==> config.mk <==
export PLATFORM = asap7
export DESIGN_NAME = spw_link_fsm_gen_flat
export DESIGN_NICKNAME = d
export VERILOG_FILES = /design/src/rtl/spw_link_fsm_gen_if.sv /design/src/rtl/spw_link_fsm_gen.sv /design/src/flat_wrapper.sv
export SDC_FILE = /design/constraint.sdc
export NUM_CORES = 1
export LEC_CHECK = 0
export BUFFER_PORTS_ARGS = -buffer_cell BUFx2_ASAP7_75t_R
export CAP_MARGIN = 20
export CORE_ASPECT_RATIO = 1.5
export CORE_UTILIZATION = 33
export CORNER = BC
export CTS_CLUSTER_DIAMETER = 10
export DETAILED_ROUTE_END_ITERATION = 6
export HOLD_SLACK_MARGIN = 15.0
export SLEW_MARGIN = 10
export SYNTH_ARGS = -nofsm -noshare
export SYNTH_HDL_FRONTEND = slang
export SYNTH_SLANG_ARGS = --single-unit
export TNS_END_PERCENT = 100
==> constraint.sdc <==
# times in ps, capacitances in fF
create_clock -name pclk -period 330 [get_ports pclk]
set_clock_uncertainty 10 [all_clocks]
set_input_delay 16.5 -clock pclk [delete_from_list [all_inputs] [get_ports pclk]]
set_output_delay 16.5 -clock pclk [all_outputs]
set_load 1 [all_outputs]
==> src/rtl/spw_link_fsm_gen_if.sv <==
// Signal bundle between the SpaceWire link-state controller and its surroundings:
// link control levels, asynchronous RX status strobes and the registered TX/status outputs.
interface spw_link_fsm_gen_if #(
  parameter int RETRY_W = 4
);
  logic               auto_start;
  logic               link_start;
  logic               link_disable;
  logic               link_clear;
  logic               rx_error;
  logic               rx_credit_error;
  logic               rx_got_bit;
  logic               rx_got_null;
  logic               rx_got_nchar;
  logic               rx_got_time_code;
  logic               rx_got_fct;
  logic               rx_resetn;
  logic               enable_tx;
  logic               send_null_tx;
  logic               send_fct_tx;
  logic               link_running;
  logic [2:0]         fsm_state;
  logic [2:0]         err_cause;
  logic               err_pulse;
  logic [RETRY_W-1:0] retry_cnt;

  modport master (
    output auto_start, link_start, link_disable, link_clear,
    output rx_error, rx_credit_error, rx_got_bit, rx_got_null,
    output rx_got_nchar, rx_got_time_code, rx_got_fct,
    input  rx_resetn, enable_tx, send_null_tx, send_fct_tx, link_running,
    input  fsm_state, err_cause, err_pulse, retry_cnt
  );

  modport slave (
    input  auto_start, link_start, link_disable, link_clear,
    input  rx_error, rx_credit_error, rx_got_bit, rx_got_null,
    input  rx_got_nchar, rx_got_time_code, rx_got_fct,
    output rx_resetn, enable_tx, send_null_tx, send_fct_tx, link_running,
    output fsm_state, err_cause, err_pulse, retry_cnt
  );
endinterface

==> src/rtl/spw_link_fsm_gen.sv <==
// Parametrised SpaceWire link-state controller with cycle-count timeouts, RX synchronisers,
// error-cause reporting and a retry counter that can lock the link out after repeated failures.
module spw_link_fsm_gen #(
  parameter int RESET_CYCLES = 640,
  parameter int WAIT_CYCLES  = 1280,
  parameter int DISC_CYCLES  = 85,
  parameter int CNT_W        = 12,
  parameter int SYNC_STAGES  = 2,
  parameter int RETRY_W      = 4,
  parameter int RETRY_MAX    = 0
) (
  input logic                pclk,
  input logic                resetn,
  spw_link_fsm_gen_if.slave  bus
);

  typedef enum logic [2:0] {
    ST_ERROR_RESET = 3'd0,
    ST_ERROR_WAIT  = 3'd1,
    ST_READY       = 3'd2,
    ST_STARTED     = 3'd3,
    ST_CONNECTING  = 3'd4,
    ST_RUN         = 3'd5,
    ST_LOCKED      = 3'd6
  } state_t;

  localparam logic [CNT_W-1:0]   RESET_LAST = CNT_W'(RESET_CYCLES - 1);
  localparam logic [CNT_W-1:0]   WAIT_LAST  = CNT_W'(WAIT_CYCLES - 1);
  localparam logic [CNT_W-1:0]   DISC_LAST  = CNT_W'(DISC_CYCLES - 1);
  localparam logic [RETRY_W-1:0] RETRY_LIM  = RETRY_W'(RETRY_MAX);
  localparam logic [RETRY_W-1:0] RETRY_SAT  = {RETRY_W{1'b1}};

  // Highest-priority error code among the conditions raised this cycle (0 = none).
  function automatic logic [2:0] pick_cause(input logic rx, input logic cr, input logic sq,
                                            input logic dc, input logic tm, input logic ds);
    if (rx)      return 3'd1;
    else if (cr) return 3'd3;
    else if (sq) return 3'd2;
    else if (dc) return 3'd4;
    else if (tm) return 3'd5;
    else if (ds) return 3'd6;
    else         return 3'd0;
  endfunction

  logic [6:0] rx_raw_s;
  logic [6:0] sync_r [SYNC_STAGES];
  logic [6:0] rx_s;

  assign rx_raw_s = {bus.rx_error, bus.rx_credit_error, bus.rx_got_bit, bus.rx_got_null,
                     bus.rx_got_nchar, bus.rx_got_time_code, bus.rx_got_fct};

  // RX status synchroniser chain, one vector per stage.
  always_ff @(posedge pclk or negedge resetn) begin
    if (!resetn) begin
      for (int i = 0; i < SYNC_STAGES; i++) sync_r[i] <= 7'd0;
    end else begin
      sync_r[0] <= rx_raw_s;
      for (int i = 1; i < SYNC_STAGES; i++) sync_r[i] <= sync_r[i-1];
    end
  end

  assign rx_s = sync_r[SYNC_STAGES-1];

  logic rx_error_s, credit_s, got_bit_s, got_null_s, got_nchar_s, got_tc_s, got_fct_s;
  assign {rx_error_s, credit_s, got_bit_s, got_null_s, got_nchar_s, got_tc_s, got_fct_s} = rx_s;

  state_t             state_r, adv_s, next_s;
  logic [CNT_W-1:0]   timer_r, disc_r;
  logic [RETRY_W-1:0] retry_r;
  logic [2:0]         cause_r, cause_s;
  logic               pulse_r, rx_resetn_r, enable_tx_r, send_null_r, send_fct_r, running_r;
  logic               f_rx_s, f_cr_s, f_seq_s, f_disc_s, f_tmo_s, f_dis_s;
  logic               err_exit_s, retry_inc_s, lock_due_s, wait_done_s;

  assign lock_due_s  = (RETRY_MAX != 0) && (retry_r == RETRY_LIM);
  assign wait_done_s = (timer_r == WAIT_LAST);

  // Per-state advance target and error conditions; any error overrides the advance.
  always_comb begin
    adv_s    = state_r;
    f_rx_s   = 1'b0;
    f_cr_s   = 1'b0;
    f_seq_s  = 1'b0;
    f_disc_s = 1'b0;
    f_tmo_s  = 1'b0;
    f_dis_s  = 1'b0;
    case (state_r)
      ST_ERROR_RESET: adv_s = (timer_r == RESET_LAST) ? ST_ERROR_WAIT : ST_ERROR_RESET;
      ST_ERROR_WAIT: begin
        f_rx_s  = rx_error_s;
        f_seq_s = got_fct_s | got_nchar_s | got_tc_s;
        if (wait_done_s) adv_s = lock_due_s ? ST_LOCKED : ST_READY;
        else             adv_s = ST_ERROR_WAIT;
      end
      ST_READY: begin
        f_rx_s  = rx_error_s;
        f_seq_s = got_fct_s | got_nchar_s | got_tc_s;
        adv_s   = (!bus.link_disable && (bus.link_start || (bus.auto_start && got_null_s)))
                  ? ST_STARTED : ST_READY;
      end
      ST_STARTED: begin
        f_rx_s  = rx_error_s;
        f_seq_s = got_fct_s | got_nchar_s | got_tc_s;
        f_tmo_s = wait_done_s;
        adv_s   = got_null_s ? ST_CONNECTING : ST_STARTED;
      end
      ST_CONNECTING: begin
        f_rx_s  = rx_error_s;
        f_seq_s = got_nchar_s | got_tc_s;
        f_tmo_s = wait_done_s;
        adv_s   = got_fct_s ? ST_RUN : ST_CONNECTING;
      end
      ST_RUN: begin
        f_rx_s   = rx_error_s;
        f_cr_s   = credit_s;
        f_disc_s = !got_bit_s && (disc_r == DISC_LAST);
        f_dis_s  = bus.link_disable;
        adv_s    = ST_RUN;
      end
      ST_LOCKED: adv_s = bus.link_clear ? ST_ERROR_RESET : ST_LOCKED;
      default:   adv_s = ST_ERROR_RESET;
    endcase
    err_exit_s  = f_rx_s | f_cr_s | f_seq_s | f_disc_s | f_tmo_s | f_dis_s;
    cause_s     = pick_cause(f_rx_s, f_cr_s, f_seq_s, f_disc_s, f_tmo_s, f_dis_s);
    next_s      = err_exit_s ? ST_ERROR_RESET : adv_s;
    retry_inc_s = err_exit_s &&
                  (state_r == ST_STARTED || state_r == ST_CONNECTING || state_r == ST_RUN);
  end

  // State, timers, retry/cause bookkeeping and outputs decoded from the next state.
  always_ff @(posedge pclk or negedge resetn) begin
    if (!resetn) begin
      state_r     <= ST_ERROR_RESET;
      timer_r     <= {CNT_W{1'b0}};
      disc_r      <= {CNT_W{1'b0}};
      retry_r     <= {RETRY_W{1'b0}};
      cause_r     <= 3'd0;
      pulse_r     <= 1'b0;
      rx_resetn_r <= 1'b0;
      enable_tx_r <= 1'b0;
      send_null_r <= 1'b0;
      send_fct_r  <= 1'b0;
      running_r   <= 1'b0;
    end else begin
      state_r <= next_s;
      timer_r <= (next_s != state_r) ? {CNT_W{1'b0}} : timer_r + CNT_W'(1'b1);
      disc_r  <= (state_r == ST_RUN && next_s == ST_RUN && !got_bit_s)
                 ? disc_r + CNT_W'(1'b1) : {CNT_W{1'b0}};
      // link_clear outranks a simultaneous increment
      if (bus.link_clear)                                retry_r <= {RETRY_W{1'b0}};
      else if (retry_inc_s)                              retry_r <= (retry_r == RETRY_SAT) ? retry_r : retry_r + RETRY_W'(1'b1);
      else if (next_s == ST_RUN && state_r != ST_RUN)    retry_r <= {RETRY_W{1'b0}};
      else if (state_r == ST_READY && bus.link_disable)  retry_r <= {RETRY_W{1'b0}};
      else                                               retry_r <= retry_r;
      if (err_exit_s)          cause_r <= cause_s;
      else if (bus.link_clear) cause_r <= 3'd0;
      else                     cause_r <= cause_r;
      pulse_r     <= err_exit_s;
      rx_resetn_r <= !(next_s == ST_ERROR_RESET || next_s == ST_LOCKED);
      enable_tx_r <= (next_s == ST_READY) || (next_s == ST_STARTED) ||
                     (next_s == ST_CONNECTING) || (next_s == ST_RUN);
      send_null_r <= (next_s == ST_STARTED) || (next_s == ST_CONNECTING) || (next_s == ST_RUN);
      send_fct_r  <= (next_s == ST_CONNECTING) || (next_s == ST_RUN);
      running_r   <= (next_s == ST_RUN);
    end
  end

  assign bus.fsm_state    = state_r;
  assign bus.err_cause    = cause_r;
  assign bus.err_pulse    = pulse_r;
  assign bus.retry_cnt    = retry_r;
  assign bus.rx_resetn    = rx_resetn_r;
  assign bus.enable_tx    = enable_tx_r;
  assign bus.send_null_tx = send_null_r;
  assign bus.send_fct_tx  = send_fct_r;
  assign bus.link_running = running_r;

endmodule
==> src/flat_wrapper.sv <==
// flat-port wrapper written by rule: the top's interface ports become plain ports
module spw_link_fsm_gen_flat 
#(
  parameter int RESET_CYCLES = 640,
  parameter int WAIT_CYCLES  = 1280,
  parameter int DISC_CYCLES  = 85,
  parameter int CNT_W        = 12,
  parameter int SYNC_STAGES  = 2,
  parameter int RETRY_W      = 4,
  parameter int RETRY_MAX    = 0
)
  (pclk, resetn, bus_auto_start, bus_link_start, bus_link_disable, bus_link_clear, bus_rx_error, bus_rx_credit_error, bus_rx_got_bit, bus_rx_got_null, bus_rx_got_nchar, bus_rx_got_time_code, bus_rx_got_fct, bus_rx_resetn, bus_enable_tx, bus_send_null_tx, bus_send_fct_tx, bus_link_running, bus_fsm_state, bus_err_cause, bus_err_pulse, bus_retry_cnt);
  spw_link_fsm_gen_if #(.RETRY_W(RETRY_W)) bus_i ();
  input logic pclk;
  input logic resetn;
  input wire logic [$bits(bus_i.auto_start)-1:0] bus_auto_start;
  input wire logic [$bits(bus_i.link_start)-1:0] bus_link_start;
  input wire logic [$bits(bus_i.link_disable)-1:0] bus_link_disable;
  input wire logic [$bits(bus_i.link_clear)-1:0] bus_link_clear;
  input wire logic [$bits(bus_i.rx_error)-1:0] bus_rx_error;
  input wire logic [$bits(bus_i.rx_credit_error)-1:0] bus_rx_credit_error;
  input wire logic [$bits(bus_i.rx_got_bit)-1:0] bus_rx_got_bit;
  input wire logic [$bits(bus_i.rx_got_null)-1:0] bus_rx_got_null;
  input wire logic [$bits(bus_i.rx_got_nchar)-1:0] bus_rx_got_nchar;
  input wire logic [$bits(bus_i.rx_got_time_code)-1:0] bus_rx_got_time_code;
  input wire logic [$bits(bus_i.rx_got_fct)-1:0] bus_rx_got_fct;
  output wire logic [$bits(bus_i.rx_resetn)-1:0] bus_rx_resetn;
  output wire logic [$bits(bus_i.enable_tx)-1:0] bus_enable_tx;
  output wire logic [$bits(bus_i.send_null_tx)-1:0] bus_send_null_tx;
  output wire logic [$bits(bus_i.send_fct_tx)-1:0] bus_send_fct_tx;
  output wire logic [$bits(bus_i.link_running)-1:0] bus_link_running;
  output wire logic [$bits(bus_i.fsm_state)-1:0] bus_fsm_state;
  output wire logic [$bits(bus_i.err_cause)-1:0] bus_err_cause;
  output wire logic [$bits(bus_i.err_pulse)-1:0] bus_err_pulse;
  output wire logic [$bits(bus_i.retry_cnt)-1:0] bus_retry_cnt;
  assign bus_i.auto_start = bus_auto_start;
  assign bus_i.link_start = bus_link_start;
  assign bus_i.link_disable = bus_link_disable;
  assign bus_i.link_clear = bus_link_clear;
  assign bus_i.rx_error = bus_rx_error;
  assign bus_i.rx_credit_error = bus_rx_credit_error;
  assign bus_i.rx_got_bit = bus_rx_got_bit;
  assign bus_i.rx_got_null = bus_rx_got_null;
  assign bus_i.rx_got_nchar = bus_rx_got_nchar;
  assign bus_i.rx_got_time_code = bus_rx_got_time_code;
  assign bus_i.rx_got_fct = bus_rx_got_fct;
  assign bus_rx_resetn = bus_i.rx_resetn;
  assign bus_enable_tx = bus_i.enable_tx;
  assign bus_send_null_tx = bus_i.send_null_tx;
  assign bus_send_fct_tx = bus_i.send_fct_tx;
  assign bus_link_running = bus_i.link_running;
  assign bus_fsm_state = bus_i.fsm_state;
  assign bus_err_cause = bus_i.err_cause;
  assign bus_err_pulse = bus_i.err_pulse;
  assign bus_retry_cnt = bus_i.retry_cnt;
  spw_link_fsm_gen #(.RESET_CYCLES(RESET_CYCLES), .WAIT_CYCLES(WAIT_CYCLES), .DISC_CYCLES(DISC_CYCLES), .CNT_W(CNT_W), .SYNC_STAGES(SYNC_STAGES), .RETRY_W(RETRY_W), .RETRY_MAX(RETRY_MAX)) u_core (.pclk(pclk), .resetn(resetn), .bus(bus_i));
endmodule
==> asap7_excerpts/config.mk <==
# Excerpt of asap7/config.mk
# A value set with ?= is a default, which the design's own settings replace.
export DONT_USE_CELLS          = *x1p*_ASAP7* *xp*_ASAP7*
export DONT_USE_CELLS          += SDF* ICG*
export PLACE_DENSITY ?= 0.60
export MIN_ROUTING_LAYER       ?= M2
export MIN_CLK_ROUTING_LAYER   ?= M4
export MAX_ROUTING_LAYER       ?= M7
==> asap7_excerpts/tech.lef <==
# Excerpt of asap7/lef/asap7_tech_1x_201209.lef
LAYER M1
  TYPE ROUTING ;
  DIRECTION VERTICAL ;
  PITCH 0.036 ;
  WIDTH 0.018 ;
END M1
LAYER M2
  TYPE ROUTING ;
  DIRECTION HORIZONTAL ;
  WIDTH 0.018 ;
  PITCH 0.045 0.036 ;
END M2
LAYER M3
  TYPE ROUTING ;
  DIRECTION VERTICAL ;
  PITCH 0.036 ;
  WIDTH 0.018 ;
END M3
LAYER M4
  TYPE ROUTING ;
  DIRECTION HORIZONTAL ;
  PITCH 0.048 ;
  WIDTH 0.024 ;
END M4
LAYER M5
  TYPE ROUTING ;
  DIRECTION VERTICAL ;
  PITCH 0.048 ;
  WIDTH 0.024 ;
END M5
LAYER M6
  TYPE ROUTING ;
  DIRECTION HORIZONTAL ;
  PITCH 0.064 ;
  WIDTH 0.032 ;
END M6
LAYER M7
  TYPE ROUTING ;
  DIRECTION VERTICAL ;
  PITCH 0.064 ;
  WIDTH 0.032 ;
  TYPE ROUTING ;
  DIRECTION VERTICAL ;
END M7
# Excerpt of asap7/lef/asap7sc7p5t_28_R_1x_220121a.lef
SITE asap7sc7p5t
  CLASS CORE ;
  SIZE 0.054 BY 0.270 ;
END asap7sc7p5t
==> asap7_excerpts/setRC.tcl <==
# Excerpt of asap7/setRC.tcl
# Resistance in kohm and capacitance in fF, per um of wire. Final timing uses extracted values instead.
set_layer_rc -layer M2 -resistance 4.62311E-02 -capacitance 1.84542E-01
set_layer_rc -layer M3 -resistance 3.63251E-02 -capacitance 1.53955E-01
set_layer_rc -layer M4 -resistance 2.03083E-02 -capacitance 1.89434E-01
set_layer_rc -layer M5 -resistance 1.93005E-02 -capacitance 1.71593E-01
set_layer_rc -layer M6 -resistance 1.18619E-02 -capacitance 1.76146E-01
set_layer_rc -layer M7 -resistance 1.25311E-02 -capacitance 1.47030E-01
set_wire_rc -signal -resistance 3.23151E-02 -capacitance 1.73323E-01
set_wire_rc -clock -resistance 5.13971E-02 -capacitance 1.44549E-01
==> asap7_excerpts/cells.lib <==
/* Parts of the Liberty data used for synthesis and timing (excerpt, values as in the source).
   Cells: for some kinds of gate, the type with the most instances after synthesis of the first run.
   Some cells of the worst setup path after synthesis of the first run are included. Some of that
   path's arcs have their delay table, with only the index points near the path's slews and loads.
   Where several tables fit an arc's edges, the slowest sets its delay; tables that set no delay on
   this path are left out. The other tables are samples, cut to their first index points. Units and
   nominal conditions, the same in each file, are given once. Other cells, attributes and tables are
   omitted. */
/* asap7/lib/NLDM/asap7sc7p5t_AO_RVT_FF_nldm_211120.lib.gz */
library (asap7sc7p5t_AO_RVT_FF_nldm_211120) {
  delay_model : table_lookup;
  capacitive_load_unit (1,ff);
  leakage_power_unit : "1pW";
  time_unit : "1ps";
  voltage_unit : "1V";
  input_threshold_pct_fall : 50;
  input_threshold_pct_rise : 50;
  nom_temperature : 0;
  nom_voltage : 0.77;
  output_threshold_pct_fall : 50;
  output_threshold_pct_rise : 50;
  slew_lower_threshold_pct_fall : 10;
  slew_lower_threshold_pct_rise : 10;
  slew_upper_threshold_pct_fall : 90;
  slew_upper_threshold_pct_rise : 90;
  operating_conditions (PVT_0P77V_0C) {
    process : 1;
    temperature : 0;
    voltage : 0.77;
  }
  lu_table_template (delay_template_7x7_x1) {
    variable_1 : input_net_transition;
    variable_2 : total_output_net_capacitance;
  }
  cell (AO211x2_ASAP7_75t_R) {
    area : 0.23328;
    pin (Y) {
      direction : output;
      function : "(A1 * A2) + (B) + (C)";
      timing () {
        related_pin : "C";
        timing_sense : positive_unate;
        timing_type : combinational;
        when : "(A1 * !A2 * !B)";
        cell_rise (delay_template_7x7_x1) {
          index_1 ("20, 40");
          index_2 ("2.88, 5.76, 11.52");
          values ( \
            "22.825, 27.1514, 35.0444", \
            "27.4195, 31.8221, 39.833" \
          );
        }
      }
    }
    pin (A1) {
      direction : input;
      capacitance : 0.99904;
      rise_capacitance : 0.983469;
      fall_capacitance : 0.99904;
    }
    pin (A2) {
      direction : input;
      capacitance : 0.946684;
      rise_capacitance : 0.937693;
      fall_capacitance : 0.946684;
    }
    pin (B) {
      direction : input;
      capacitance : 0.903784;
      rise_capacitance : 0.888468;
      fall_capacitance : 0.903784;
    }
    pin (C) {
      direction : input;
      capacitance : 0.944065;
      rise_capacitance : 0.944065;
      fall_capacitance : 0.942056;
    }
  }
}
/* asap7/lib/NLDM/asap7sc7p5t_INVBUF_RVT_FF_nldm_220122.lib.gz */
library (asap7sc7p5t_INVBUF_RVT_FF_nldm_211120) {
  lu_table_template (delay_template_7x7_x1) {
    variable_1 : input_net_transition;
    variable_2 : total_output_net_capacitance;
  }
  cell (BUFx2_ASAP7_75t_R) {
    area : 0.0729;
    pin (Y) {
      direction : output;
      function : "A";
      timing () {
        related_pin : "A";
        timing_sense : positive_unate;
        timing_type : combinational;
        cell_rise (delay_template_7x7_x1) {
          index_1 ("10, 20");
          index_2 ("2.88, 5.76, 11.52");
          values ( \
            "16.6819, 20.7855, 28.5441", \
            "19.4002, 23.4934, 31.2509" \
          );
        }
      }
    }
    pin (A) {
      direction : input;
      capacitance : 0.577042;
      rise_capacitance : 0.577042;
      fall_capacitance : 0.576706;
    }
  }
  cell (INVx1_ASAP7_75t_R) {
    area : 0.04374;
    leakage_power () {
      value : 32.6162;
    }
    pin (Y) {
      direction : output;
      function : "!A";
    }
    pin (A) {
      direction : input;
      capacitance : 0.683716;
      rise_capacitance : 0.683678;
      fall_capacitance : 0.683716;
    }
  }
}
/* asap7/lib/NLDM/asap7sc7p5t_SIMPLE_RVT_FF_nldm_211120.lib.gz */
library (asap7sc7p5t_SIMPLE_RVT_FF_nldm_250407) {
  lu_table_template (delay_template_7x7) {
    variable_1 : input_net_transition;
    variable_2 : total_output_net_capacitance;
  }
  cell (AND3x1_ASAP7_75t_R) {
    area : 0.08748;
    cell_leakage_power : 64.4823;
    leakage_power () {
      value : 64.4823;
    }
    pin (Y) {
      direction : output;
      function : "(A * B * C)";
    }
    pin (A) {
      direction : input;
      capacitance : 0.653322;
      rise_capacitance : 0.652422;
      fall_capacitance : 0.653322;
    }
    pin (B) {
      direction : input;
      capacitance : 0.612447;
      rise_capacitance : 0.612447;
      fall_capacitance : 0.601276;
    }
    pin (C) {
      direction : input;
      capacitance : 0.645417;
      rise_capacitance : 0.645417;
      fall_capacitance : 0.633478;
    }
  }
  cell (AND4x1_ASAP7_75t_R) {
    area : 0.10206;
    pin (Y) {
      direction : output;
      function : "(A * B * C * D)";
      timing () {
        related_pin : "B";
        timing_sense : positive_unate;
        timing_type : combinational;
        cell_rise (delay_template_7x7) {
          index_1 ("20, 40");
          index_2 ("0.72, 1.44");
          values ( \
            "23.2168, 26.0965", \
            "26.3191, 29.2817" \
          );
        }
      }
    }
    pin (A) {
      direction : input;
      capacitance : 0.65759;
      rise_capacitance : 0.656388;
      fall_capacitance : 0.65759;
    }
    pin (B) {
      direction : input;
      capacitance : 0.613859;
      rise_capacitance : 0.613859;
      fall_capacitance : 0.603316;
    }
    pin (C) {
      direction : input;
      capacitance : 0.612111;
      rise_capacitance : 0.612111;
      fall_capacitance : 0.600632;
    }
    pin (D) {
      direction : input;
      capacitance : 0.630056;
      rise_capacitance : 0.630056;
      fall_capacitance : 0.617848;
    }
  }
  cell (OR3x1_ASAP7_75t_R) {
    area : 0.08748;
    pin (Y) {
      direction : output;
      function : "(A) + (B) + (C)";
      timing () {
        related_pin : "B";
        timing_sense : positive_unate;
        timing_type : combinational;
        cell_rise (delay_template_7x7) {
          index_1 ("10, 20");
          index_2 ("0.72, 1.44");
          values ( \
            "11.9354, 14.0183", \
            "14.0867, 16.209" \
          );
        }
      }
    }
    pin (A) {
      direction : input;
      capacitance : 0.653695;
      rise_capacitance : 0.653695;
      fall_capacitance : 0.652467;
    }
    pin (B) {
      direction : input;
      capacitance : 0.613187;
      rise_capacitance : 0.60146;
      fall_capacitance : 0.613187;
    }
    pin (C) {
      direction : input;
      capacitance : 0.646268;
      rise_capacitance : 0.633163;
      fall_capacitance : 0.646268;
    }
  }
  cell (OR3x2_ASAP7_75t_R) {
    area : 0.10206;
    pin (Y) {
      direction : output;
      function : "(A) + (B) + (C)";
      timing () {
        related_pin : "C";
        timing_sense : positive_unate;
        timing_type : combinational;
        cell_fall (delay_template_7x7) {
          index_1 ("20, 40, 80");
          index_2 ("2.88, 5.76, 11.52");
          values ( \
            "29.9376, 34.6591, 42.5824", \
            "32.9546, 37.7433, 45.7129", \
            "37.6557, 42.5685, 50.7063" \
          );
        }
      }
    }
    pin (A) {
      direction : input;
      capacitance : 0.654571;
      rise_capacitance : 0.654571;
      fall_capacitance : 0.653536;
    }
    pin (B) {
      direction : input;
      capacitance : 0.613134;
      rise_capacitance : 0.601292;
      fall_capacitance : 0.613134;
    }
    pin (C) {
      direction : input;
      capacitance : 0.643408;
      rise_capacitance : 0.630368;
      fall_capacitance : 0.643408;
    }
  }
  cell (OR4x2_ASAP7_75t_R) {
    area : 0.11664;
    pin (Y) {
      direction : output;
      function : "(A) + (B) + (C) + (D)";
      timing () {
        related_pin : "D";
        timing_sense : positive_unate;
        timing_type : combinational;
        cell_fall (delay_template_7x7) {
          index_1 ("20, 40, 80");
          index_2 ("2.88, 5.76");
          values ( \
            "37.1541, 42.398", \
            "39.7872, 45.0362", \
            "43.728, 49.1391" \
          );
        }
      }
    }
    pin (A) {
      direction : input;
      capacitance : 0.656953;
      rise_capacitance : 0.656953;
      fall_capacitance : 0.655805;
    }
    pin (B) {
      direction : input;
      capacitance : 0.61397;
      rise_capacitance : 0.602273;
      fall_capacitance : 0.61397;
    }
    pin (C) {
      direction : input;
      capacitance : 0.611683;
      rise_capacitance : 0.599487;
      fall_capacitance : 0.611683;
    }
    pin (D) {
      direction : input;
      capacitance : 0.629715;
      rise_capacitance : 0.616013;
      fall_capacitance : 0.629715;
    }
  }
}
/* asap7/lib/NLDM/asap7sc7p5t_SEQ_RVT_FF_nldm_220123.lib */
library (asap7sc7p5t_SEQ_RVT_FF_nldm_220123) {
  lu_table_template (delay_template_7x7) {
    variable_1 : input_net_transition;
    variable_2 : total_output_net_capacitance;
  }
  power_lut_template (passive_power_template_7x1) {
    variable_1 : input_transition_time;
  }
  cell (DFFASRHQNx1_ASAP7_75t_R) {
    area : 0.37908;
    leakage_power () {
      value : 190.671;
    }
    pin (QN) {
      direction : output;
      function : "IQN";
      timing () {
        related_pin : "CLK";
        timing_sense : non_unate;
        timing_type : rising_edge;
        cell_fall (delay_template_7x7) {
          index_1 ("5, 10");
          index_2 ("2.88, 5.76");
          values ( \
            "46.7566, 56.3899", \
            "48.2945, 57.9249" \
          );
        }
      }
    }
    pin (CLK) {
      direction : input;
      capacitance : 0.503152;
      rise_capacitance : 0.503152;
      fall_capacitance : 0.502958;
      internal_power () {
        when : "(!D * !RESETN * !SETN * !QN)";
        rise_power (passive_power_template_7x1) {
          index_1 ("5, 10");
          values ( \
            "0.3345, 0.32966" \
          );
        }
      }
    }
    pin (D) {
      direction : input;
      capacitance : 0.623429;
      rise_capacitance : 0.623429;
      fall_capacitance : 0.620511;
    }
    pin (RESETN) {
      direction : input;
      capacitance : 0.802909;
      rise_capacitance : 0.802909;
      fall_capacitance : 0.800303;
    }
    pin (SETN) {
      direction : input;
      capacitance : 1.16446;
      rise_capacitance : 1.16211;
      fall_capacitance : 1.16446;
    }
    ff (IQN,IQNN) {
      clear : "!SETN";
      clocked_on : "CLK";
      next_state : "!D";
      preset : "!RESETN";
    }
  }
}
### Word-level counts from Yosys, hierarchy flattened

Cells that the tools add are included.

* register bits: 54
* latch bits: 0
* memory bits (writable): 0
* bits in read-only memories: 0
* input port bits: 13
* memories: 0

* $add $sub $neg: 3
* multiply operators: 0
* div/mod/pow operators: 0
* order comparisons: 0
* equal/unequal tests: 18
* shift-type cells: 0
* mux-type cells: 29
* bitwise logic cells: 8
* reduce and logical (&&, ||, !) cells: 29

Operators by type and width (number)
* 3-bit two-way mux: 11
* 12-bit by 1-bit adder with 12-bit output (second input constant): 2
* 12-bit two-way mux: 2
* 3-bit case mux with 7 select lines: 1
* 4-bit two-way mux: 5
* 3-bit equality test (second input constant): 6
* 12-bit by 10-bit equality test with 1-bit output (second input constant): 1
* 12-bit by 11-bit equality test with 1-bit output (second input constant): 1
* 12-bit by 7-bit equality test with 1-bit output (second input constant): 1
* 3-bit by 2-bit equality test with 1-bit output (second input constant): 4
* 1-bit logical OR: 10
* 1-bit logical AND: 8
* 1-bit two-way mux: 8
* 1-bit OR: 8
* 3-bit zero test: 2
* 3-bit inequality test (second input constant): 2
* 5-bit OR reduction: 1
* 4-bit by 1-bit adder with 4-bit output (second input constant): 1
* 4-bit equality test (second input constant): 1
* 4-bit nonzero test: 1
* 3-bit by 1-bit equality test with 1-bit output (second input constant): 1
* 1-bit zero test: 3
* 3-bit inequality test: 1
* 3-bit OR reduction: 1
* 5 further kinds: 5

### Depth between registers and ports, before layout

Gate-level depths: netlist of the first run.

* word-level depth: 14
* depth in mapped cells: 10

### Worst setup path before layout of the first run

Ideal clock, no wire load.

* path kind: register to register
* start: register u_core.timer_r[0]
* end: register u_core.timer_r[5]
* setup time: 15.0 ps
* arrival: 260.7 ps
* slack: 44.4 ps
* cell stages (with the launch flop): 9
* path buffers: 1
* period minus slack after synthesis: 285.6 ps
* cells stage by stage: DFFASRHQNx1 OR4x2 OR3x2 AOI211x1 AO211x2 OR3x1 AND4x1 BUFx2 AND4x1

* longest elaborated chain between the ends: 7

RTL lines
* start, declared: line spw_link_fsm_gen.sv:68 `logic [CNT_W-1:0] timer_r, disc_r;`
* start signal, assigned: line spw_link_fsm_gen.sv:134 `timer_r <= {CNT_W{1'b0}};`
* start signal, assigned: line spw_link_fsm_gen.sv:146 `timer_r <= (next_s != state_r) ? {CNT_W{1'b0}} : timer_r + CNT_W'(1'b1);`
* 12-bit by 11-bit equality test with 1-bit output: line spw_link_fsm_gen.sv:76 `assign wait_done_s = (timer_r == WAIT_LAST);`
* 1-bit two-way mux: line spw_link_fsm_gen.sv:87 `case (state_r)`
* 1-bit OR (2 in series): line spw_link_fsm_gen.sv:123 `err_exit_s = f_rx_s | f_cr_s | f_seq_s | f_disc_s | f_tmo_s | f_dis_s;`
* 3-bit two-way mux: line spw_link_fsm_gen.sv:125 `next_s = err_exit_s ? ST_ERROR_RESET : adv_s;`
* 3-bit inequality test: line spw_link_fsm_gen.sv:146
* 12-bit two-way mux (*): line spw_link_fsm_gen.sv:146

Mark *: on every way between the ends. The rest lies on a longest branch, timed or not.
A chain may end at the register's enable or synchronous reset.

### Worst setup path in the final report of the first run

* start: register u_core.timer_r[2]
* end: register u_core.timer_r[11]

Same word-level chain as after synthesis.

### Use of the excerpt's cells after synthesis of the first run

Cells by type
* DFFASRHQNx1: number 54, area 20.470 um^2
* INVx1: number 32, area 1.400 um^2
* AND3x1: number 22, area 1.925 um^2
* OR3x1: number 16, area 1.400 um^2
* AND4x1: number 14, area 1.429 um^2
* AO211x2: number 2, area 0.467 um^2
* BUFx2: number 2, area 0.146 um^2
* OR4x2: number 1, area 0.117 um^2
* OR3x2: number 1, area 0.102 um^2
* other types (31): number 104, area 11.693 um^2
* all cells: number 248, area 39.147 um^2

### Cell delays on the worst setup path before layout of the first run

Ideal clock, no wire load.

* path kind: register to register
* clock arrival at the launching flip-flop: 0.0 ps

Arcs
* DFFASRHQNx1: timing arc CLK -> QN, transitions rise -> fall, input transition 0.0 ps, fanout 5, output load 4.08 fF, cell delay 49.2 ps
* OR4x2: timing arc D -> Y, transitions fall -> fall, input transition 32.5 ps, fanout 5, output load 4.81 fF, cell delay 42.3 ps
* OR3x2: timing arc C -> Y, transitions fall -> fall, input transition 21.0 ps, fanout 5, output load 3.93 fF, cell delay 31.8 ps
* AOI211x1: timing arc B -> Y, transitions fall -> rise, input transition 16.9 ps, fanout 3, output load 3.26 fF, cell delay 21.9 ps
* AO211x2: timing arc C -> Y, transitions rise -> rise, input transition 35.6 ps, fanout 4, output load 4.86 fF, cell delay 29.4 ps
* OR3x1: timing arc B -> Y, transitions rise -> rise, input transition 19.4 ps, fanout 1, output load 0.63 fF, cell delay 13.7 ps
* AND4x1: timing arc D -> Y, transitions rise -> rise, input transition 6.7 ps, fanout 3, output load 1.80 fF, cell delay 25.9 ps
* BUFx2: timing arc A -> Y, transitions rise -> rise, input transition 16.9 ps, fanout 10, output load 6.29 fF, cell delay 23.4 ps
* AND4x1: timing arc B -> Y, transitions rise -> rise, input transition 21.7 ps, fanout 1, output load 0.62 fF, cell delay 23.1 ps

* arrival: 260.7 ps
* data required time: 305.0 ps
* slack: 44.4 ps

==> impl_summary.log, run 1 <==
INFO  metric period_needed = 317 ps
INFO  metric grt_first_pass_wirelength = 1.19 mm
INFO  metric layout.cells.most_common = BUFx2_ASAP7_75t_R
INFO  metric finalWeightedCongestion = 0.575
INFO  metric largest_driver_fanout_on_the_critical_path = 13
INFO  metric post_synth_num_cell_types = 40
INFO  metric detailroute.via_count = 2,710
INFO  metric layout.cells.most_common_list = BUFx2_ASAP7_75t_R (79), DFFASRHQNx1_ASAP7_75t_R (54), TIEHIx1_ASAP7_75t_R (54)
INFO  metric final.setup.tns = 0 ps
INFO  metric htree_levels = 2
INFO  metric worstMarginPinSlew = 172 ps
INFO  metric slew-limit-headroom = 0.462
INFO  metric grt_start_max_net_pins = 52
INFO  metric first_iter_violations = 45
INFO  metric postRouteWirelength = 734 um
INFO  metric insertion_delay = 46 ps
INFO  metric boundaryPins = 29
INFO  metric max_clock_freq = 3150 MHz
INFO  metric rsz0062_at_grt = no
INFO  metric synth_area = 39.1 sq um
INFO  metric crit_arrival = 339 ps
INFO  metric final_max_slew_violation_count = 0
INFO  metric routed_via_density = 5.60
INFO  metric grt_overflow_total = 0
INFO  metric filler_cell_count = 602
INFO  metric routedWlPerCell = 1.52 um
INFO  metric drt_pass1_iterations = 4
INFO  metric final_setup_vio_count = 0
INFO  metric synth_seq_cells = 54
INFO  metric core.rowCount = 49
INFO  metric clock_path_buffers = 2
INFO  metric endpoint_kind = flip-flop
INFO  metric dieArea = 167 sq um
INFO  metric critPathKind = flip-flop to flip-flop
INFO  metric maxCapViolCount = 0
INFO  metric worst_slack_on_hold_paths = 16.9 ps
INFO  metric synth-seq-area-share = 0.523
INFO  metric die_x = 10.9 um
INFO  metric floorplan.core_area = 117 sq um
INFO  metric cts_post_setup_buffers_inserted = 0
INFO  metric cts.clk_slew.worst_paths = 24 ps
INFO  metric ant_nets = 0
INFO  metric ir_worst_vdd = 0.00314 V
INFO  metric worst_path_required_time = 352 ps
INFO  metric result_of_the_run = finished clean
INFO  metric insertedDiodeCount = 0
INFO  metric number_of_global_route_vias_before_repair = 2,637
INFO  metric synthArstFlopShare = 1.00
INFO  metric ctsRootBufferMaster = BUFx4_ASAP7_75t_R
INFO  metric final-hold-violation-count = 0
INFO  metric avgSynthCellArea = 0.158 sq um
INFO  metric clock_sinks = 54
INFO  metric dominantRegCellSynth = DFFASRHQNx1_ASAP7_75t_R
INFO  metric post-dp-hpwl = 493 um
INFO  metric num-nets-final = 398
INFO  metric finalCritPeriodShare = 0.961
INFO  metric synth_cells = 248
INFO  metric startpoint_type = flip-flop
INFO  metric post-route-drc-count = 0
INFO  metric track_usage = 0.0548
INFO  metric numCtsBuffers = 5
INFO  metric power.density = 10,400 mW/mm^2
INFO  metric fraction_of_layout_cells_with_a_size_suffix_above_1 = 0.360
INFO  metric holdCritPathClass = primary input to flip-flop
INFO  metric initial_util = 0.334
INFO  metric synth-warning-count = 1
INFO  metric cts_tree = built
INFO  metric area_growth_syn_to_layout = 28.8%
INFO  metric die_outline_height = 15.3 um
INFO  metric placement.io_buffers = 28
INFO  metric power.leakage = 23.2 nW
[cell families after synthesis]
kind of cell	count (synthesis)	synth area share
simple gates	100	0.241
other cells	1	0.00112
buf+inv	42	0.0637
compound gates	43	0.139
flops	54	0.523
xor+xnor	8	0.0328
[where the power goes]
part | switching [mW] | internal, mW
Combinational | 0.0947 | 0.0836
Clock | 0.0887 | 0.0441
Sequential | 0.0177 | 0.197
Total | 0.201 | 0.325
[per-stage QoR]
stage / instance area [sq um] / power [mW] / instances / util / setup slack, ps
floorplan: 41.5 / 0.355 / 301 / - / 44.4
global placement: 45.9 / 0.381 / 425 / 0.392 / 25.7
detailed placement: 45.9 / 0.385 / 425 / 0.392 / 20.9
CTS: 50.4 / 0.527 / 484 / 0.430 / 16.0
global route: 50.4 / 0.545 / 484 / 0.430 / 6.82
finish: 50.4 / 0.526 / 484 / 0.430 / 13.0
[worst paths after layout]
path,startpoint,endpoint,slack (ps),cells past startpoint
max,u_core.timer_r[2],u_core.timer_r[11],13,7
min,bus_rx_got_bit,u_core.sync_r[11],17,6
max reg2reg,u_core.timer_r[2],u_core.timer_r[11],13,7
min reg2reg,u_core.sync_r[13],u_core.rx_s[6],21,1
max in group asynchronous,resetn,u_core.bus.fsm_state[2],214,7
min in group asynchronous,resetn,u_core.timer_r[8],23,7
[registers in the layout, indices dropped and copies added (netlist names)]
| register | flops |
|---|---|
| u_core.bus.send_null_tx | 1 |
| u_core.bus.err_cause | 3 |
| u_core.bus.rx_resetn | 1 |
| u_core.bus.fsm_state | 3 |
| u_core.rx_s | 7 |
| u_core.bus.link_running | 1 |
| u_core.sync_r | 7 |
| u_core.disc_r | 12 |
| u_core.bus.send_fct_tx | 1 |
| u_core.bus.enable_tx | 1 |
| u_core.bus.retry_cnt | 4 |
| u_core.timer_r | 12 |
| u_core.bus.err_pulse | 1 |
[worst max-delay path, cell delays in order, from the launching register on]
cell and delay [ps]:
DFFASRHQNx1_ASAP7_75t_R 52, OR4x2_ASAP7_75t_R 42, OR3x2_ASAP7_75t_R 34, AOI211x1_ASAP7_75t_R 24, AO211x2_ASAP7_75t_R 40, OR3x1_ASAP7_75t_R 17, AND4x1_ASAP7_75t_R 48, AND4x1_ASAP7_75t_R 31
[synthesized netlist by cell type, types with 3 or more instances]
| cell type | n | area, sq um |
|---|---|---|
| DFFASRHQNx1_ASAP7_75t_R | 54 | 20.5 |
| INVx1_ASAP7_75t_R | 32 | 1.40 |
| AND3x1_ASAP7_75t_R | 22 | 1.92 |
| NAND2x1_ASAP7_75t_R | 17 | 1.49 |
| OR3x1_ASAP7_75t_R | 16 | 1.40 |
| AND4x1_ASAP7_75t_R | 14 | 1.43 |
| AO21x1_ASAP7_75t_R | 10 | 0.875 |
| OAI21x1_ASAP7_75t_R | 9 | 1.05 |
| OR2x2_ASAP7_75t_R | 9 | 0.787 |
| OA21x2_ASAP7_75t_R | 7 | 0.714 |
| AND2x2_ASAP7_75t_R | 6 | 0.525 |
| NOR2x1_ASAP7_75t_R | 6 | 0.525 |
| XOR2x2_ASAP7_75t_R | 5 | 0.802 |
| AND2x4_ASAP7_75t_R | 3 | 0.437 |
| AOI211x1_ASAP7_75t_R | 3 | 0.525 |
| AOI21x1_ASAP7_75t_R | 3 | 0.350 |
| XNOR2x2_ASAP7_75t_R | 3 | 0.481 |
[cell type report]
| class | instances | area [sq um] | share of cell area |
|---|---|---|---|
| Sequential cell | 54 | 20.5 | 0.406 |
| Multi-Input combinational cell | 151 | 16.1 | 0.320 |
| Timing Repair Buffer | 84 | 6.20 | 0.123 |
| Tap cell | 98 | 2.86 | 0.0567 |
| Tie cell | 54 | 2.36 | 0.0468 |
| Inverter | 35 | 1.59 | 0.0315 |
| Clock buffer | 5 | 0.510 | 0.0101 |
| Clock inverter | 3 | 0.292 | 0.00578 |
[layer usage]
layer | wire [um] | GRT usage | vias to the layer above
M7 | 0 | 0 | -
M6 | 0 | 0 | 0
M5 | 23 | 0.0168 | 0
M4 | 35 | 0.0147 | 24
M3 | 416 | 0.129 | 97
M2 | 260 | 0.103 | 1532
M1 | - | - | 1057
[repair_timing]
action	in CTS	in global routing
endpoints found under the hold margin	69	0
resized for setup	0	0
hold buffers	51	0
Power figures use the tool's default switching activity.
==> inputs of run 2 (changes only) <==
--- a/config.mk
+++ b/config.mk
@@ -13,6 +13,8 @@
 export CTS_CLUSTER_DIAMETER = 10
 export DETAILED_ROUTE_END_ITERATION = 6
 export HOLD_SLACK_MARGIN = 15.0
+export PLACE_DENSITY_LB_ADDON = 0.12
+export RECOVER_POWER = 100
 export SLEW_MARGIN = 10
 export SYNTH_ARGS = -nofsm -noshare
 export SYNTH_HDL_FRONTEND = slang
==> run 2 against run 1 <==
Clock power about the same. Routed wire length rose by 0.41%. Register-to-register slack better by 2 ps. Critical path depth unchanged.
==> impl_summary.log, run 2 (synthesis results as in run 1) <==
INFO  metric grt_overflow_total = 0 (unchanged)
INFO  metric worst_path_required_time = 352 ps (about the same)
INFO  metric largest_registers = u_core.disc_r (12), u_core.timer_r (12)
INFO  metric num-nets-final = 399 (+0.25%)
INFO  metric final-hold-violation-count = 0 (unchanged)
INFO  metric core.rowCount = 49 (unchanged)
INFO  metric placement.io_buffers = 28 (unchanged)
INFO  metric htree_levels = 2 (unchanged)
INFO  metric numCtsBuffers = 5 (unchanged)
INFO  metric dpl_cell_area = 46.0 sq um (+0.19%)
INFO  metric most_repeated_library_cell_on_the_critical_path = AND4x1_ASAP7_75t_R
INFO  metric min_setup_slack_post_route = 15.0 ps (+2.02 ps)
INFO  metric slew-limit-headroom = 0.488 (+0.0260)
INFO  metric post-place-cells = 426 (+0.24%)
INFO  metric ant_nets = 0 (unchanged)
INFO  metric cts_post_setup_buffers_inserted = 0 (unchanged)
INFO  metric die_x = 10.9 um (unchanged)
INFO  metric routed_via_density = 5.51 (-1.6%)
INFO  metric grt_first_pass_wirelength = 1.20 mm (+1.4%)
INFO  metric layout.cells.most_common = BUFx2_ASAP7_75t_R
INFO  metric rsz0062_at_grt = no
INFO  metric holdCritPathClass = primary input to flip-flop
INFO  metric power.density = 10,400 mW/mm^2 (-0.60%)
INFO  metric layout.cells.non_filler = 485 (+0.21%)
INFO  metric period_needed = 315 ps (-2.02 ps)
INFO  metric cts.clk_slew.worst_paths = 25 ps (about the same)
INFO  metric clock_sinks = 54 (unchanged)
INFO  metric critical-path-max-stage-delay = 55 ps (+3 ps)
INFO  metric drt_pass1_iterations = 3 (-1)
INFO  metric area_growth_syn_to_layout = 28.8% (about the same)
INFO  metric finalWeightedCongestion = 0.541 (-6.0%)
INFO  metric critical_path.top_delay_family = simple AND/OR/NAND/NOR gates
INFO  metric result_of_the_run = finished clean
INFO  metric final.setup.tns = 0 ps (unchanged)
INFO  metric post-route-drc-count = 0 (unchanged)
INFO  metric grt_start_max_net_pins = 49 (-5.8%)
INFO  metric worstMarginPinSlew = 164 ps (-8.32 ps)
INFO  metric postCtsHoldBufs = 51 (unchanged)
INFO  metric insertion_delay = 46 ps (about the same)
INFO  metric max_clock_freq = 3170 MHz (+0.64%)
INFO  metric die_outline_height = 15.3 um (unchanged)
INFO  metric routedWlPerCell = 1.52 um (+0.20%)
INFO  metric worstPathBufferInverterCount = 0 (unchanged)
INFO  metric postRouteWirelength = 737 um (+0.41%)
INFO  metric ctsRootBufferMaster = BUFx4_ASAP7_75t_R
INFO  metric post-dp-hpwl = 497 um (+0.81%)
INFO  metric largest_driver_fanout_on_the_critical_path = 12 (-1)
INFO  metric critPathKind = flip-flop to flip-flop
INFO  metric fraction_of_layout_cells_with_a_size_suffix_above_1 = 0.349 (-0.0113)
INFO  metric cts_tree = built
INFO  metric endpoint_kind = flip-flop
INFO  metric floorplan.core_area = 117 sq um (unchanged)
INFO  metric worst_slack_on_hold_paths = 15.0 ps (-1.93 ps)
INFO  metric dieArea = 167 sq um (unchanged)
INFO  metric boundaryPins = 29 (unchanged)
INFO  metric final_setup_vio_count = 0 (unchanged)
INFO  metric initial_util = 0.334 (unchanged)
INFO  metric number_of_global_route_vias_before_repair = 2,630 (-0.27%)
INFO  metric track_usage = 0.0563 (+0.00143)
INFO  metric insertedDiodeCount = 0 (unchanged)
INFO  metric postLayoutCellArea = 50.4 sq um (about the same)
INFO  metric startpoint_type = flip-flop
INFO  metric power.leakage = 23.1 nW (-0.13%)
INFO  metric clock_path_buffers = 2 (unchanged)
INFO  metric maxCapViolCount = 0 (unchanged)
INFO  metric finalCritPeriodShare = 0.955 (-0.00611)
INFO  metric place_ws = 21.0 ps (+0.111 ps)
INFO  metric ir_worst_vdd = 0.00231 V (-26%)
INFO  metric final_max_slew_violation_count = 0 (unchanged)
INFO  metric crit_arrival = 337 ps (-2 ps)
INFO  metric post_cts.resized_instances = 0 (unchanged)
INFO  metric detailroute.via_count = 2,673 (-1.4%)
INFO  metric critical_path.cell_chain = OR4x1 > OR3x2 > AOI211x1 > AO211x2 > OR3x1 > AND4x1 > AND4x1
INFO  metric first_iter_violations = 43 (-4.4%)
INFO  metric critical_path.slowest_cell = DFFASRHQNx1_ASAP7_75t_R
INFO  metric layout.cells.most_common_list = BUFx2_ASAP7_75t_R (80), DFFASRHQNx1_ASAP7_75t_R (54), TIEHIx1_ASAP7_75t_R (54)
==> run 2: layout make-up <==
class	count	area, sq um
repair buffers	85	6.27
tie cells	54	2.36
multi-input cells	151	16.1
well taps	98	2.86
fillers	622	66.8
inverters	35	1.53
clock inverters	3	0.292
clock buffers	5	0.510
flip-flops and latches	54	20.5
==> run 2: worst paths after layout <==
kind | slack [ps] | from | cells past startpoint | end
setup / recovery | 15 | u_core.timer_r[1] | 7 | u_core.timer_r[11]
hold / removal | 15 | bus_auto_start | 5 | u_core.bus.fsm_state[0]
setup reg to reg | 15 | u_core.timer_r[1] | 7 | u_core.timer_r[11]
hold reg to reg | 22 | u_core.sync_r[8] | 1 | u_core.rx_s[1]
max in group asynchronous | 217 | resetn | 7 | u_core.timer_r[10]
min in group asynchronous | 26 | resetn | 7 | u_core.timer_r[4]
==> run 2: power breakdown <==
group	internal [mW]	switching (mW)
registers	0.197	0.0203
clock network	0.0440	0.0872
logic	0.0831	0.0909
==> run 2: worst register-to-register path: stages (launching register included) <==
cell and delay [ps]:
DFFASRHQNx1_ASAP7_75t_R 55, OR4x1_ASAP7_75t_R 44, OR3x2_ASAP7_75t_R 36, AOI211x1_ASAP7_75t_R 24, AO211x2_ASAP7_75t_R 36, OR3x1_ASAP7_75t_R 17, AND4x1_ASAP7_75t_R 48, AND4x1_ASAP7_75t_R 32
==> run 2: layer usage <==
metal / share of wire / up-vias / wire (um) / GRT usage
M1: - / 1059 / - / -
M2: 0.35 / 1518 / 256 / 0.103
M3: 0.58 / 76 / 426 / 0.136
M4: 0.043 / 20 / 32 / 0.0133
M5: 0.028 / 0 / 21 / 0.0170
M6: 0 / 0 / 0 / 0
M7: 0 / - / 0 / 0
==> run 2: through the flow <==
step                utilization  total power [mW]
global placement          0.392             0.385
detailed placement        0.392             0.386
global route              0.430             0.543
floorplan                     -             0.355
CTS                       0.431             0.528
finish                    0.430             0.523
==> inputs of run 3 (changes only) <==
--- a/config.mk
+++ b/config.mk
@@ -14,7 +14,7 @@
 export DETAILED_ROUTE_END_ITERATION = 6
 export HOLD_SLACK_MARGIN = 15.0
 export PLACE_DENSITY_LB_ADDON = 0.12
-export RECOVER_POWER = 100
+export RECOVER_POWER = 25
 export SLEW_MARGIN = 10
 export SYNTH_ARGS = -nofsm -noshare
 export SYNTH_HDL_FRONTEND = slang
==> run 3 against run 2 <==
Clock-buffer cell count unchanged. Non-clock buffer count unchanged. Largest cell class unchanged. Clock power about the same. Largest power group unchanged. Global-route usage unchanged. Flip-flop and latch count unchanged. Sequential share of layout area down 0.082 points. Highest routed layer unchanged.
==> impl_summary.log, run 3 (synthesis results as in run 1) <==
INFO  metric first_iter_violations = 44 (+2.3%)
INFO  metric wirelength_m2 = 260 um (+1.6%)
INFO  metric insertedDiodeCount = 0 (unchanged)
INFO  metric worstMarginPinSlew = 164 ps (+0.0332 ps)
INFO  metric maxCapViolCount = 0 (unchanged)
INFO  metric result_of_the_run = finished clean
INFO  metric largest_registers = u_core.disc_r (12), u_core.timer_r (12)
INFO  metric power.leakage = 23.3 nW (+0.75%)
INFO  metric numCtsBuffers = 5 (unchanged)
INFO  metric routed_via_density = 5.51 (about the same)
INFO  metric layout.cells.most_common = BUFx2_ASAP7_75t_R
INFO  metric critical_path.slowest_cell = DFFASRHQNx1_ASAP7_75t_R
INFO  metric final-hold-violation-count = 0 (unchanged)
INFO  metric post-route-drc-count = 0 (unchanged)
INFO  metric place_ws = 21.0 ps (unchanged)
INFO  metric critical_path.cell_chain = OR4x2 > OR3x2 > AOI211x1 > AO211x2 > OR3x1 > AND4x1 > AND4x1
INFO  metric filler_cell_count = 621 (-0.16%)
INFO  metric period_needed = 314 ps (-1.24 ps)
INFO  metric drt_pass1_iterations = 3 (unchanged)
INFO  metric num-nets-final = 399 (unchanged)
INFO  metric most_repeated_library_cell_on_the_critical_path = AND4x1_ASAP7_75t_R
INFO  metric finalWeightedCongestion = 0.541 (unchanged)
INFO  metric cellInternalPower = 325 uW (+0.28%)
INFO  metric initial_util = 0.334 (unchanged)
INFO  metric m4_wirelength = 30 um (-6.3%)
INFO  metric insertion_delay = 46 ps (about the same)
INFO  metric htree_levels = 2 (unchanged)
INFO  metric ir_worst_vdd = 0.00231 V (about the same)
INFO  metric largest_driver_fanout_on_the_critical_path = 12 (unchanged)
INFO  metric placement.io_buffers = 28 (unchanged)
INFO  metric endpoint_kind = flip-flop
INFO  metric cts_tree = built
INFO  metric final.setup.tns = 0 ps (unchanged)
INFO  metric grt_overflow_total = 0 (unchanged)
INFO  metric sw_ratio = 0.380 (+0.000605)
INFO  metric finalCritPeriodShare = 0.951 (-0.00374)
INFO  metric critical-path-max-stage-delay = 55 ps (about the same)
INFO  metric holdCritPathClass = primary input to flip-flop
INFO  metric max_clock_freq = 3190 MHz (+0.39%)
INFO  metric crit_arrival = 336 ps (about the same)
INFO  metric area_growth_syn_to_layout = 29.0%
INFO  metric min_setup_slack_post_route = 16.2 ps (+1.24 ps)
INFO  metric grt_first_pass_wirelength = 1.20 mm (unchanged)
INFO  metric power.density = 10,400 mW/mm^2 (+0.17%)
INFO  metric clock_path_buffers = 2 (unchanged)
INFO  metric p_clk_frac = 0.250 (about the same)
INFO  metric floorplan.core_area = 117 sq um (unchanged)
INFO  metric number_of_global_route_vias_before_repair = 2,630 (unchanged)
INFO  metric routed-wl-m3 = 426 um (unchanged)
INFO  metric core.rowCount = 49 (unchanged)
INFO  metric worst_path_required_time = 352 ps (about the same)
INFO  metric power.share.combinational = 0.334 (about the same)
INFO  metric cts.clk_slew.worst_paths = 25 ps (about the same)
INFO  metric final_max_slew_violation_count = 0 (unchanged)
INFO  metric die_outline_height = 15.3 um (unchanged)
INFO  metric layout.area.seq = 20.5 sq um (unchanged)
INFO  metric layout.cells.most_common_list = BUFx2_ASAP7_75t_R (79), DFFASRHQNx1_ASAP7_75t_R (54), TIEHIx1_ASAP7_75t_R (54)
INFO  metric multi_input_area = 16.1 sq um (+0.18%)
INFO  metric track_usage = 0.0563 (unchanged)
INFO  metric rsz0062_at_grt = no
INFO  metric startpoint_type = flip-flop
INFO  metric slew-limit-headroom = 0.488 (about the same)
INFO  metric cts_post_setup_buffers_inserted = 0 (unchanged)
INFO  metric clock_sinks = 54 (unchanged)
INFO  metric power.switching = 200 uW (+0.54%)
INFO  metric grt_start_max_net_pins = 49 (unchanged)
INFO  metric postRouteWirelength = 737 um (unchanged)
INFO  metric critPathKind = flip-flop to flip-flop
INFO  metric ctsRootBufferMaster = BUFx4_ASAP7_75t_R
INFO  metric ant_nets = 0 (unchanged)
INFO  metric post-dp-hpwl = 497 um (unchanged)
INFO  metric final_setup_vio_count = 0 (unchanged)
INFO  metric die_x = 10.9 um (unchanged)
INFO  metric routedWlPerCell = 1.52 um (unchanged)
INFO  metric dieArea = 167 sq um (unchanged)
INFO  metric fraction_of_layout_cells_with_a_size_suffix_above_1 = 0.362 (+0.0129)
INFO  metric detailroute.via_count = 2,672 (-0.037%)
INFO  metric sequentialPowerShare = 0.416 (about the same)
INFO  metric boundaryPins = 29 (unchanged)
==> run 3: final cells by class <==
type | instances | area share
clock buffer | 5 | 0.0101
clock inverter | 3 | 0.00577
inverter | 35 | 0.0315
multi-input combinational | 151 | 0.320
sequential | 54 | 0.405
tap | 98 | 0.0566
tie | 54 | 0.0468
timing repair buffer | 85 | 0.124
==> run 3: path summary, 6_finish.rpt <==
check / start / endpoint / slack, ps / depth (start not counted)
min in group asynchronous: resetn / u_core.timer_r[4] / 26 / 7
max in group asynchronous: resetn / u_core.timer_r[10] / 217 / 7
hold reg to reg: u_core.sync_r[8] / u_core.rx_s[1] / 22 / 1
hold / removal: bus_auto_start / u_core.bus.fsm_state[0] / 15 / 5
setup / recovery: u_core.timer_r[1] / u_core.timer_r[11] / 16 / 7
setup reg to reg: u_core.timer_r[1] / u_core.timer_r[11] / 16 / 7
==> run 3: per-layer routing <==
layer  vias to the layer above  GRT usage  part of all wire
M5                           0     0.0170             0.028
M7                           -          0                 0
M1                        1059          -                 -
M3                          70      0.136              0.58
M4                          20     0.0133             0.041
M2                        1523      0.103              0.35
M6                           0          0                 0
==> run 3: repair_timing <==
action                    in CTS  in global routing
hold buffers                  51                  0
gates resized for setup        0                  0
hold endpoints to repair      69                  0
==> run 3: through the flow <==
stage / total power, mW / utilization / std cells / cell area [sq um] / hold WS [ps]
2_1_floorplan: 0.355 / - / 301 / 41.5 / -10.4
3_3_place_gp: 0.385 / 0.392 / 426 / 46.0 / 7.59
3_5_place_dp: 0.386 / 0.392 / 426 / 46.0 / 7.62
4_1_cts: 0.528 / 0.431 / 485 / 50.5 / 15.0
5_1_grt: 0.545 / 0.431 / 485 / 50.5 / 15.2
6_report: 0.525 / 0.431 / 485 / 50.5 / 14.9
==> run 3: power by group through the flow <==
stage / registers, mW / clock network [mW] / logic, mW
after CTS: 0.218 / 0.134 / 0.176
final: 0.218 / 0.131 / 0.175
after global routing: 0.220 / 0.140 / 0.185
after detailed placement: 0.223 / 0 / 0.163
after floorplan: 0.220 / 0 / 0.135
after global placement: 0.223 / 0 / 0.162
==> run 3: critical path, delay by kind of cell, from the launching register on <==
family | cells | cell delay [ps]
flip-flops | 1 | 55
AND/OR/NAND/NOR | 5 | 172
AO/OA/AOI/OAI | 2 | 60
